$ cat config.mk
export PLATFORM = ihp-sg13g2
export DESIGN_NAME = mem_port_arb
export DESIGN_NICKNAME = d
export VERILOG_FILES = /design/src/rtl/mem_port_arb.sv
export SDC_FILE = /design/constraint.sdc
export NUM_CORES = 1
export LEC_CHECK = 0
export BUFFER_PORTS_ARGS = -buffer_cell sg13g2_buf_2
export CAP_MARGIN = 5
export CORE_ASPECT_RATIO = 1.75
export CORE_MARGIN = 18
export CORE_UTILIZATION = 30
export DETAILED_ROUTE_END_ITERATION = 10
export PLACE_DENSITY_LB_ADDON = 0.25
export SYNTH_ARGS = -nofsm -noshare
export SYNTH_HDL_FRONTEND = slang
export SYNTH_SLANG_ARGS = --single-unit
$ cat constraint.sdc
create_clock -name clk -period 3 [get_ports clk]
set_clock_uncertainty 0.1 [all_clocks]
set_input_delay 0.3 -clock clk [delete_from_list [all_inputs] [get_ports clk]]
set_output_delay 0.3 -clock clk [all_outputs]
set_load 0.05 [all_outputs]
$ cat src/rtl/mem_port_arb.sv
// mem_port_arb: round-robin arbiter sharing one memory rd/wr port among
// NUM_REQ requesters, with burst hold and an in-order read-return tag FIFO.
//
// Ports:
//   clk, reset            : clock, synchronous active-high reset
//   req_valid/wr/addr/    : per-requester request bundle (packed slices)
//   req_wr_data
//   req_ack               : combinational accept strobe (one-hot or zero)
//   rd_valid, rd_data     : registered read return routed to issuer
//   mem_wr_rdy/mem_rd_rdy : memory port readiness
//   mem_wr_*/mem_rd_*     : registered one-cycle issue to memory
//   mem_rd_data_valid,    : in-order returned read words
//   mem_rd_data
//   tag_full              : outstanding reads == TAG_DEPTH
//   err_unexp_rd          : sticky, read returned with no outstanding tag
module mem_port_arb #(
    parameter int NUM_REQ   = 4,
    parameter int ADDR_W    = 24,
    parameter int DATA_W    = 32,
    parameter int TAG_DEPTH = 8,
    parameter int HOLD_MAX  = 16
) (
    input  logic                        clk,
    input  logic                        reset,
    input  logic [NUM_REQ-1:0]          req_valid,
    input  logic [NUM_REQ-1:0]          req_wr,
    input  logic [NUM_REQ*ADDR_W-1:0]   req_addr,
    input  logic [NUM_REQ*DATA_W-1:0]   req_wr_data,
    output logic [NUM_REQ-1:0]          req_ack,
    output logic [NUM_REQ-1:0]          rd_valid,
    output logic [DATA_W-1:0]           rd_data,
    input  logic                        mem_wr_rdy,
    input  logic                        mem_rd_rdy,
    output logic                        mem_wr_en,
    output logic                        mem_rd_en,
    output logic [ADDR_W-1:0]           mem_wr_addr,
    output logic [ADDR_W-1:0]           mem_rd_addr,
    output logic [DATA_W-1:0]           mem_wr_data,
    input  logic                        mem_rd_data_valid,
    input  logic [DATA_W-1:0]           mem_rd_data,
    output logic                        tag_full,
    output logic                        err_unexp_rd
);

    localparam int IDXW = (NUM_REQ > 1) ? $clog2(NUM_REQ) : 1;
    localparam int PW   = (TAG_DEPTH > 1) ? $clog2(TAG_DEPTH) : 1;
    localparam int CW   = PW + 1;
    localparam int HW   = $clog2(HOLD_MAX + 1);

    typedef enum logic {S_IDLE, S_HOLD} state_t;

    state_t          r_state, w_state_nxt;
    logic [IDXW-1:0] r_owner, w_owner_nxt;
    logic [IDXW-1:0] r_last, w_last_nxt;
    logic [HW-1:0]   r_hold_cnt, w_hold_nxt;
    logic [IDXW-1:0] w_sel, w_grant;
    logic            w_hit, w_keep, w_accept, w_acc_wr;
    logic [NUM_REQ-1:0] w_elig;

    logic [IDXW-1:0] r_tag [TAG_DEPTH];
    logic [PW-1:0]   r_wp, r_rp;
    logic [CW-1:0]   r_cnt;
    logic            w_push, w_pop;

    assign tag_full = (r_cnt == CW'(TAG_DEPTH));

    always_comb begin
        for (int i = 0; i < NUM_REQ; i++) begin
            w_elig[i] = req_valid[i] &
                        (req_wr[i] ? mem_wr_rdy : (mem_rd_rdy & ~tag_full));
        end
    end

    // Search starts one past the base, so the base itself is tried last.
    always_comb begin
        logic [IDXW-1:0] w_base;
        logic [IDXW-1:0] w_idx;
        w_hit  = 1'b0;
        w_sel  = '0;
        w_idx  = '0;
        w_base = (r_state == S_HOLD) ? r_owner : r_last;
        for (int k = 1; k <= NUM_REQ; k++) begin
            w_idx = IDXW'((int'(w_base) + k) % NUM_REQ);
            if (!w_hit && w_elig[w_idx]) begin
                w_hit = 1'b1;
                w_sel = w_idx;
            end
        end
    end

    assign w_keep = (r_state == S_HOLD) && w_elig[r_owner] &&
                    (r_hold_cnt < HW'(HOLD_MAX));

    // Next-state process
    always_comb begin
        w_state_nxt = r_state;
        w_owner_nxt = r_owner;
        w_last_nxt  = r_last;
        w_hold_nxt  = r_hold_cnt;
        w_accept    = 1'b0;
        w_grant     = r_owner;
        unique case (r_state)
            S_IDLE: begin
                if (w_hit) begin
                    w_accept    = 1'b1;
                    w_grant     = w_sel;
                    w_owner_nxt = w_sel;
                    w_hold_nxt  = HW'(1);
                    w_state_nxt = S_HOLD;
                end
            end
            S_HOLD: begin
                if (w_keep) begin
                    w_accept   = 1'b1;
                    w_hold_nxt = r_hold_cnt + HW'(1);
                end else if (w_hit) begin
                    w_accept    = 1'b1;
                    w_grant     = w_sel;
                    w_owner_nxt = w_sel;
                    w_hold_nxt  = HW'(1);
                    w_last_nxt  = r_owner;
                end else begin
                    w_state_nxt = S_IDLE;
                    w_last_nxt  = r_owner;
                end
            end
            default: w_state_nxt = S_IDLE;
        endcase
    end

    // Output process
    always_comb begin
        req_ack = '0;
        if (w_accept && !reset) begin
            req_ack[w_grant] = 1'b1;
        end
    end

    assign w_acc_wr = req_wr[w_grant];
    assign w_push   = w_accept & ~w_acc_wr;
    assign w_pop    = mem_rd_data_valid & (r_cnt != '0);

    // State register
    always_ff @(posedge clk) begin
        if (reset) begin
            r_state    <= S_IDLE;
            r_owner    <= '0;
            r_last     <= IDXW'(NUM_REQ - 1);
            r_hold_cnt <= '0;
        end else begin
            r_state    <= w_state_nxt;
            r_owner    <= w_owner_nxt;
            r_last     <= w_last_nxt;
            r_hold_cnt <= w_hold_nxt;
        end
    end

    // Memory issue, one cycle after accept; addr/data hold otherwise.
    always_ff @(posedge clk) begin
        if (reset) begin
            mem_wr_en   <= 1'b0;
            mem_rd_en   <= 1'b0;
            mem_wr_addr <= '0;
            mem_rd_addr <= '0;
            mem_wr_data <= '0;
        end else begin
            mem_wr_en <= w_accept & w_acc_wr;
            mem_rd_en <= w_push;
            if (w_accept && w_acc_wr) begin
                mem_wr_addr <= req_addr[w_grant*ADDR_W +: ADDR_W];
                mem_wr_data <= req_wr_data[w_grant*DATA_W +: DATA_W];
            end
            if (w_push) begin
                mem_rd_addr <= req_addr[w_grant*ADDR_W +: ADDR_W];
            end
        end
    end

    // Tag FIFO and read-return routing
    always_ff @(posedge clk) begin
        if (reset) begin
            r_wp         <= '0;
            r_rp         <= '0;
            r_cnt        <= '0;
            rd_valid     <= '0;
            rd_data      <= '0;
            err_unexp_rd <= 1'b0;
        end else begin
            rd_valid <= '0;
            if (w_push) begin
                r_tag[r_wp] <= w_grant;
                r_wp        <= r_wp + PW'(1);
            end
            if (w_pop) begin
                rd_valid[r_tag[r_rp]] <= 1'b1;
                rd_data               <= mem_rd_data;
                r_rp                  <= r_rp + PW'(1);
            end
            if (mem_rd_data_valid && r_cnt == '0) begin
                err_unexp_rd <= 1'b1;
            end
            if (w_push && !w_pop) begin
                r_cnt <= r_cnt + CW'(1);
            end else if (w_pop && !w_push) begin
                r_cnt <= r_cnt - CW'(1);
            end
        end
    end

endmodule

==> out/results.tsv, run 1 <==
stage	metric	value	unit
setup_path	Crit path buffers/inverters	2	
clock_network	clock sinks	158	
final_layout	share of layout cells above drive strength 1	0.321	
timing	Max-slew headroom	0.821	
floorplan	Core Footprint	51600	µm²
synth	syn_area_per_cell	19.0	µm²
timing	final setup violation count	0	
timing	fin. max-slew vios	0	
pwr	Pwr Total	9.29	mW
synth	post-synth top area share	0.492	
drt	DR DRC count	0	
worst_hold_path	Worst Hold Depth	3	
final_layout	fillcell total	3152	
final_layout	most frequent cells in the layout	buf_2 (399), nand2_1 (179), dfrbpq_1 (158), tiehi (158), a21oi_1 (122)	
global_route	GRT Util Overall	0.0780	
placement	port bufs	392	
timing	total negative slack	0	ns
placement	Setup WS pre-CTS	0.173	ns
setup_path	worst-path fanout max	6	
pwr	maximum vdd ir drop	4.14	mV
floorplan	# Taps	0	
floorplan	I/O Pins	393	
timing	max-fanout violation count	1	
timing	setup ws final	0.282	ns
timing	Worst Tran Pin Value	0.448	ns
synth	Yosys Warn Count	1	
clock_network	# hold bufs at CTS	0	
clock_network	later-pin clock latency in the skew report	0.29	ns
global_route	initial antenna violation count	0	
setup_path	max incr delay on CP	0.24	ns
synth	register area share after synthesis	0.492	
status	status	finished, violations left	
timing	final hold slack	0.0819	ns
drt	Avg Vias per Cell	5.30	
floorplan	Starting Density	0.305	
drt	Initial DRC Count	269	
floorplan	chip height	339	µm
clock_network	Root Buffer Master	buf_16	
drt	DR vias	7656	
setup_path	Setup CP Type	reg -> out	
global_route	gr ovfl total	0	
synth	synth unique cells	34	
final_layout	Ant. Diodes	0	
worst_hold_path	Hold WC Path Type	in -> reg	
final_layout	design area	22600	µm²
setup_path	r2r endpoint	mem_wr_data[19]	
synth	Seq cells post-synth	158	
clock_network	clock buffer depth	3	
setup_path	Worst EP required	2.60	ns
final_layout	commonest non-fill, non-tap cell in the layout	buf_2	
global_route	vias in the first global route	8123	
status	failing checks	fanout limit	
setup_path	Critical Path End Type	primary output	
drt	DRT Wirelength	42.0	mm
timing	period utilization	0.906	
setup_path	crit path launch type	flip-flop	
synth	Synth Instances	827	
final_layout	Syn-to-layout area delta	43.9	%
pwr	Pleak	1960	nW
clock_network	Clk pin slew, worst setup/hold paths	0.02	ns
pwr	Power Density	411	nW/µm²
setup_path	CP max-delay cell	nor3_2	
global_route	first-pass GRT wire length	61.4	mm
timing	Hold Violations, Final	0	
setup_path	CP delay by family, top	simple AND/OR/NAND/NOR gates	
synth	synthesized cell area	15700	µm²
final_layout	footprint of the multi-input gates	7190	µm²
timing	RSZ-0062 raised after global routing	false	
drt	wire per inst	29.1	µm
setup_path	worst-path cell chain	nor3_2, a21oi_2, nor4_1, o21ai_1, a221oi_1, or2_1, nand2_2, buf_1, nor3_1, buf_2	
placement	DP Area	20400	µm²
floorplan	Die Area	70800	µm²
placement	hpwl dp	35.7	mm
global_route	maximum number of pins on one net before global-route repair	17	
clock_network	CTS tree	done	
final_layout	Total Nets Final	1713	
floorplan	Die Wd	209	µm
drt	DRT Pass-1 Iters	4	
clock_network	H-tree Lvls	5	
setup_path	launching point of the worst reg2reg path	r_cnt[1]	
synth	post-synth top area cell	dfrbpq_1	
synth	Synth area leaders	dfrbpq_1 (49%), mux4_1 (15%), nand2_1 (8.3%)	
setup_path	CP arrival	2.32	ns
setup_path	FF-to-FF path depth	12	
job	Max Cap Viol	0	
placement	RePlAce Congestion	0.624	
floorplan	placement row count	79	
worst_hold_path	worst hold start	mem_rd_data[19]	
final_layout	Seq. cell area	7740	µm²
timing	FMAX	368	MHz
timing	post-layout minimum cycle time	2.72	ns
drt	number of routed nets with antenna violations	0	
worst_hold_path	Worst Hold Path EP	rd_data[19]	
setup_path	Reg2Reg Setup Slack	0.34	ns
clock_network	Num CTS Buffers	49	
==> worst max-delay path by stage <==
stage | from | endpoint | slack, ns | cells past startpoint
after floorplan | r_cnt[0] | req_ack[1] | 0.38 | 15
after global placement | r_cnt[0] | mem_wr_addr[20] | 0.27 | 11
after detailed placement | r_cnt[0] | mem_wr_addr[20] | 0.17 | 11
after CTS | r_cnt[0] | req_ack[2] | 0.08 | 10
after global routing | r_cnt[1] | req_ack[2] | 0.006 | 10
final | r_cnt[1] | req_ack[2] | 0.28 | 10
==> flip-flops by register name, summed over array words and instances, names as in the netlist, named ones only <==
name,flops
mem_wr_addr,24
err_unexp_rd,1
r_last,2
mem_wr_en,1
r_hold_cnt,5
r_rp,3
mem_rd_addr,24
r_tag,16
r_state,1
r_wp,3
r_owner,2
rd_data,32
rd_valid,4
r_cnt,4
mem_rd_en,1
mem_wr_data,32
==> tightest hold or removal path, delay by kind of cell <==
kind,cells,cell delay [ns]
simple gates,1,0.03
buf+inv,1,0.06
compound gates,1,0.05
==> cell families after synthesis <==
logic type,synth area share
xor gates and xnor gates,0.00738
buffers and inverters,0.0505
other,0.000462
DFF,0.492
muxes,0.176
AOI/OAI and AO/OA,0.0889
and+or+nand+nor,0.185
==> metal layers <==
metal	track usage	vias to the layer above	routed length [µm]
Metal5	0	-	0
Metal4	0.000616	0	548
Metal3	0.128	86	19400
Metal2	0.190	3406	22100
Metal1	-	4164	-
==> metrics by stage <==
step	util	cells
global route	0.438	1444
global placement	0.395	1391
CTS	0.438	1442
floorplan	-	984
finish	0.438	1444
detailed placement	0.395	1391
==> area by class of cell <==
cell class / count / area share
clock buffer: 49 / 0.0982
clock inverter: 2 / 0.000481
inverter: 8 / 0.00192
multi-input combinational: 583 / 0.318
sequential: 158 / 0.342
tie: 158 / 0.0507
timing repair buffer: 486 / 0.189
==> what timing repair did <==
item | 4_1_cts | 5_1_grt
setup endpoints to repair | 0 | 24
resized for setup | 0 | 1
setup buffers | 0 | 2
==> power breakdown <==
group / internal [mW] / switching (mW)
clock network: 2.36 / 0.835
registers: 3.45 / 0.164
logic: 1.05 / 1.43
total: 6.86 / 2.43
==> cell usage after synthesis (all sizes together) <==
cell    number
nand2      180
dfrbpq     158
a21oi      124
buf         77
mux4        62
nand2b      61
nor2        33
mux2        22
o21ai       15
nor4        13
nor3        12
or2          9
inv          8
nand3b       8
nor2b        7
and2         6
xnor2        5
a221oi       4
a22oi        4
and3         4
nand3        3
or4          3
xor2         3
a21o         2
and4         2
nand4        1
tiehi        1
(Power assumes the default switching activity.)
==> run 2: changes to the inputs <==
- clock period: 3 -> 3.2 ns (I/O delays scaled with it)
==> out/results.tsv, run 2 (synthesis results as in run 1) <==
stage	metric	value	unit	change
setup_path	Worst EP required	2.78	ns	+0.18 ns
pwr	Power Density	386	nW/µm²	-6.0%
floorplan	chip height	339	µm	unchanged
floorplan	Starting Density	0.305		unchanged
setup_path	CP arrival	2.41	ns	+0.09 ns
floorplan	Core Footprint	51600	µm²	unchanged
final_layout	most frequent cells in the layout	buf_2 (402), nand2_1 (180), dfrbpq_1 (158), tiehi (158), a21oi_1 (122)		
floorplan	placement row count	79		unchanged
placement	DP Area	20400	µm²	about the same
clock_network	later-pin clock latency in the skew report	0.29	ns	about the same
final_layout	Syn-to-layout area delta	43.8	%	about the same
drt	DR DRC count	0		unchanged
status	status	finished, violations left		
clock_network	clock sinks	158		unchanged
clock_network	clock buffer depth	3		unchanged
setup_path	Setup CP Type	reg -> out		
pwr	Pleak	1970	nW	+0.53%
clock_network	# hold bufs at CTS	0		unchanged
clock_network	Num CTS Buffers	49		unchanged
final_layout	share of layout cells above drive strength 1	0.324		+0.00253
job	Max Cap Viol	0		unchanged
global_route	first-pass GRT wire length	62.4	mm	+1.6%
timing	total negative slack	0	ns	unchanged
drt	wire per inst	29.5	µm	+1.3%
global_route	vias in the first global route	8241		+1.5%
timing	period utilization	0.885		
drt	DRT Wirelength	42.5	mm	+1.1%
drt	wire length on Metal3	19.1	mm	-1.7%
timing	Worst Tran Pin Value	0.468	ns	+0.0200 ns
worst_hold_path	Hold WC Path Type	in -> reg		
placement	port bufs	392		unchanged
floorplan	I/O Pins	393		unchanged
floorplan	Die Wd	209	µm	unchanged
worst_hold_path	Worst Hold Path EP	rd_data[17]		
setup_path	Critical Path End Type	primary output		
timing	Hold Violations, Final	0		unchanged
setup_path	crit path launch type	flip-flop		
setup_path	CP max-delay cell	buf_1		
pwr	Pwr Total	8.73	mW	-6.0%
global_route	maximum number of pins on one net before global-route repair	17		unchanged
drt	number of routed nets with antenna violations	0		unchanged
setup_path	worst-path fanout max	8		+2
timing	FMAX	353	MHz	
global_route	GRT Util Overall	0.0791		+0.00115
timing	setup ws final	0.369	ns	+0.0867 ns
timing	RSZ-0062 raised after global routing	false		
timing	final hold slack	0.0937	ns	+0.0118 ns
status	failing checks	fanout limit		
setup_path	max incr delay on CP	0.27	ns	+0.03 ns
timing	fin. max-slew vios	0		unchanged
drt	Metal4 wire length	619	µm	+13%
final_layout	Ant. Diodes	0		unchanged
timing	Max-slew headroom	0.813		-0.00799
setup_path	worst-path cell chain	nor3_2, a21oi_2, or2_1, mux4_1, a221oi_1, or2_1, buf_1, buf_2, nor3_1, buf_2		
setup_path	r2r endpoint	mem_wr_data[21]		
pwr	maximum vdd ir drop	3.92	mV	-5.3%
timing	max-fanout violation count	1		unchanged
placement	hpwl dp	35.7	mm	about the same
setup_path	FF-to-FF path depth	12		unchanged
final_layout	Total Nets Final	1711		-0.12%
clock_network	CTS tree	done		
timing	final setup violation count	0		unchanged
drt	DRT Pass-1 Iters	4		unchanged
timing	post-layout minimum cycle time	2.83	ns	
drt	Initial DRC Count	357		+33%
worst_hold_path	Worst Hold Depth	3		unchanged
final_layout	commonest non-fill, non-tap cell in the layout	buf_2		
final_layout	top flop regs	mem_wr_data (32), rd_data (32)		
setup_path	Reg2Reg Setup Slack	0.47	ns	+0.13 ns
clock_network	Root Buffer Master	buf_16		
drt	DR vias	7699		+0.56%
setup_path	launching point of the worst reg2reg path	r_cnt[0]		
global_route	gr ovfl total	0		unchanged
placement	Setup WS pre-CTS	0.302	ns	+0.129 ns
drt	Avg Vias per Cell	5.34		+0.70%
floorplan	# Taps	0		unchanged
final_layout	design area	22600	µm²	about the same
global_route	initial antenna violation count	0		unchanged
clock_network	Clk pin slew, worst setup/hold paths	0.02	ns	about the same
floorplan	Die Area	70800	µm²	unchanged
placement	RePlAce Congestion	0.619		-0.77%
drt	Metal2 wire length	22.8	mm	+3.3%
clock_network	H-tree Lvls	5		unchanged
worst_hold_path	worst hold start	mem_rd_data[17]		
run 2: changes by cell type in the layout (fill, tap and decap cells not counted), sizes merged:
cell / previous run / this run
buf: 535 / 533
run 2: what timing repair did:
item                                    CTS  global route
endpoints found under the setup margin    0             2
resized for setup                         0             1
setup buffers                             0             2
run 2: metrics by stage:
| stage | instances | util |
|---|---|---|
| finish | 1442 | 0.438 |
| global route | 1442 | 0.438 |
| CTS | 1440 | 0.438 |
| detailed placement | 1389 | 0.395 |
| global placement | 1389 | 0.395 |
| floorplan | 984 | - |
run 2: critical path, delay by kind of cell, from the launching register on:
family	cells	cell delay [ns]
buf+inv	3	0.67
simple gates	4	0.59
compound gates	2	0.40
flops	1	0.22
mux	1	0.22
run 2: power by group:
part	switching, mW	internal [mW]
logic	1.34	0.986
clock network	0.798	2.22
registers	0.154	3.23
total	2.30	6.44
run 2: how the worst max path moves through the flow:
stage / end / start
after detailed placement: mem_rd_addr[17] / r_cnt[0]
after CTS: req_ack[0] / r_cnt[0]
after floorplan: req_ack[1] / r_cnt[0]
final: req_ack[0] / r_cnt[0]
after global placement: mem_rd_addr[12] / r_cnt[0]
after global routing: req_ack[0] / r_cnt[0]
run 2: final cells by class:
cell class / instances / area (µm²)
fill: 3112 / 29000
sequential: 158 / 7740
multi-input combinational: 583 / 7180
timing repair buffer: 484 / 4270
clock buffer: 49 / 2220
tie: 158 / 1150
inverter: 8 / 43.5
clock inverter: 2 / 10.9
run 2: layer usage:
metal | GRT usage | up-vias | part of all wire
Metal1 | - | 4154 | -
Metal4 | 0 | 2 | 0.015
Metal3 | 0.125 | 113 | 0.45
Metal2 | 0.200 | 3430 | 0.54
Metal5 | 0 | - | 0.000071
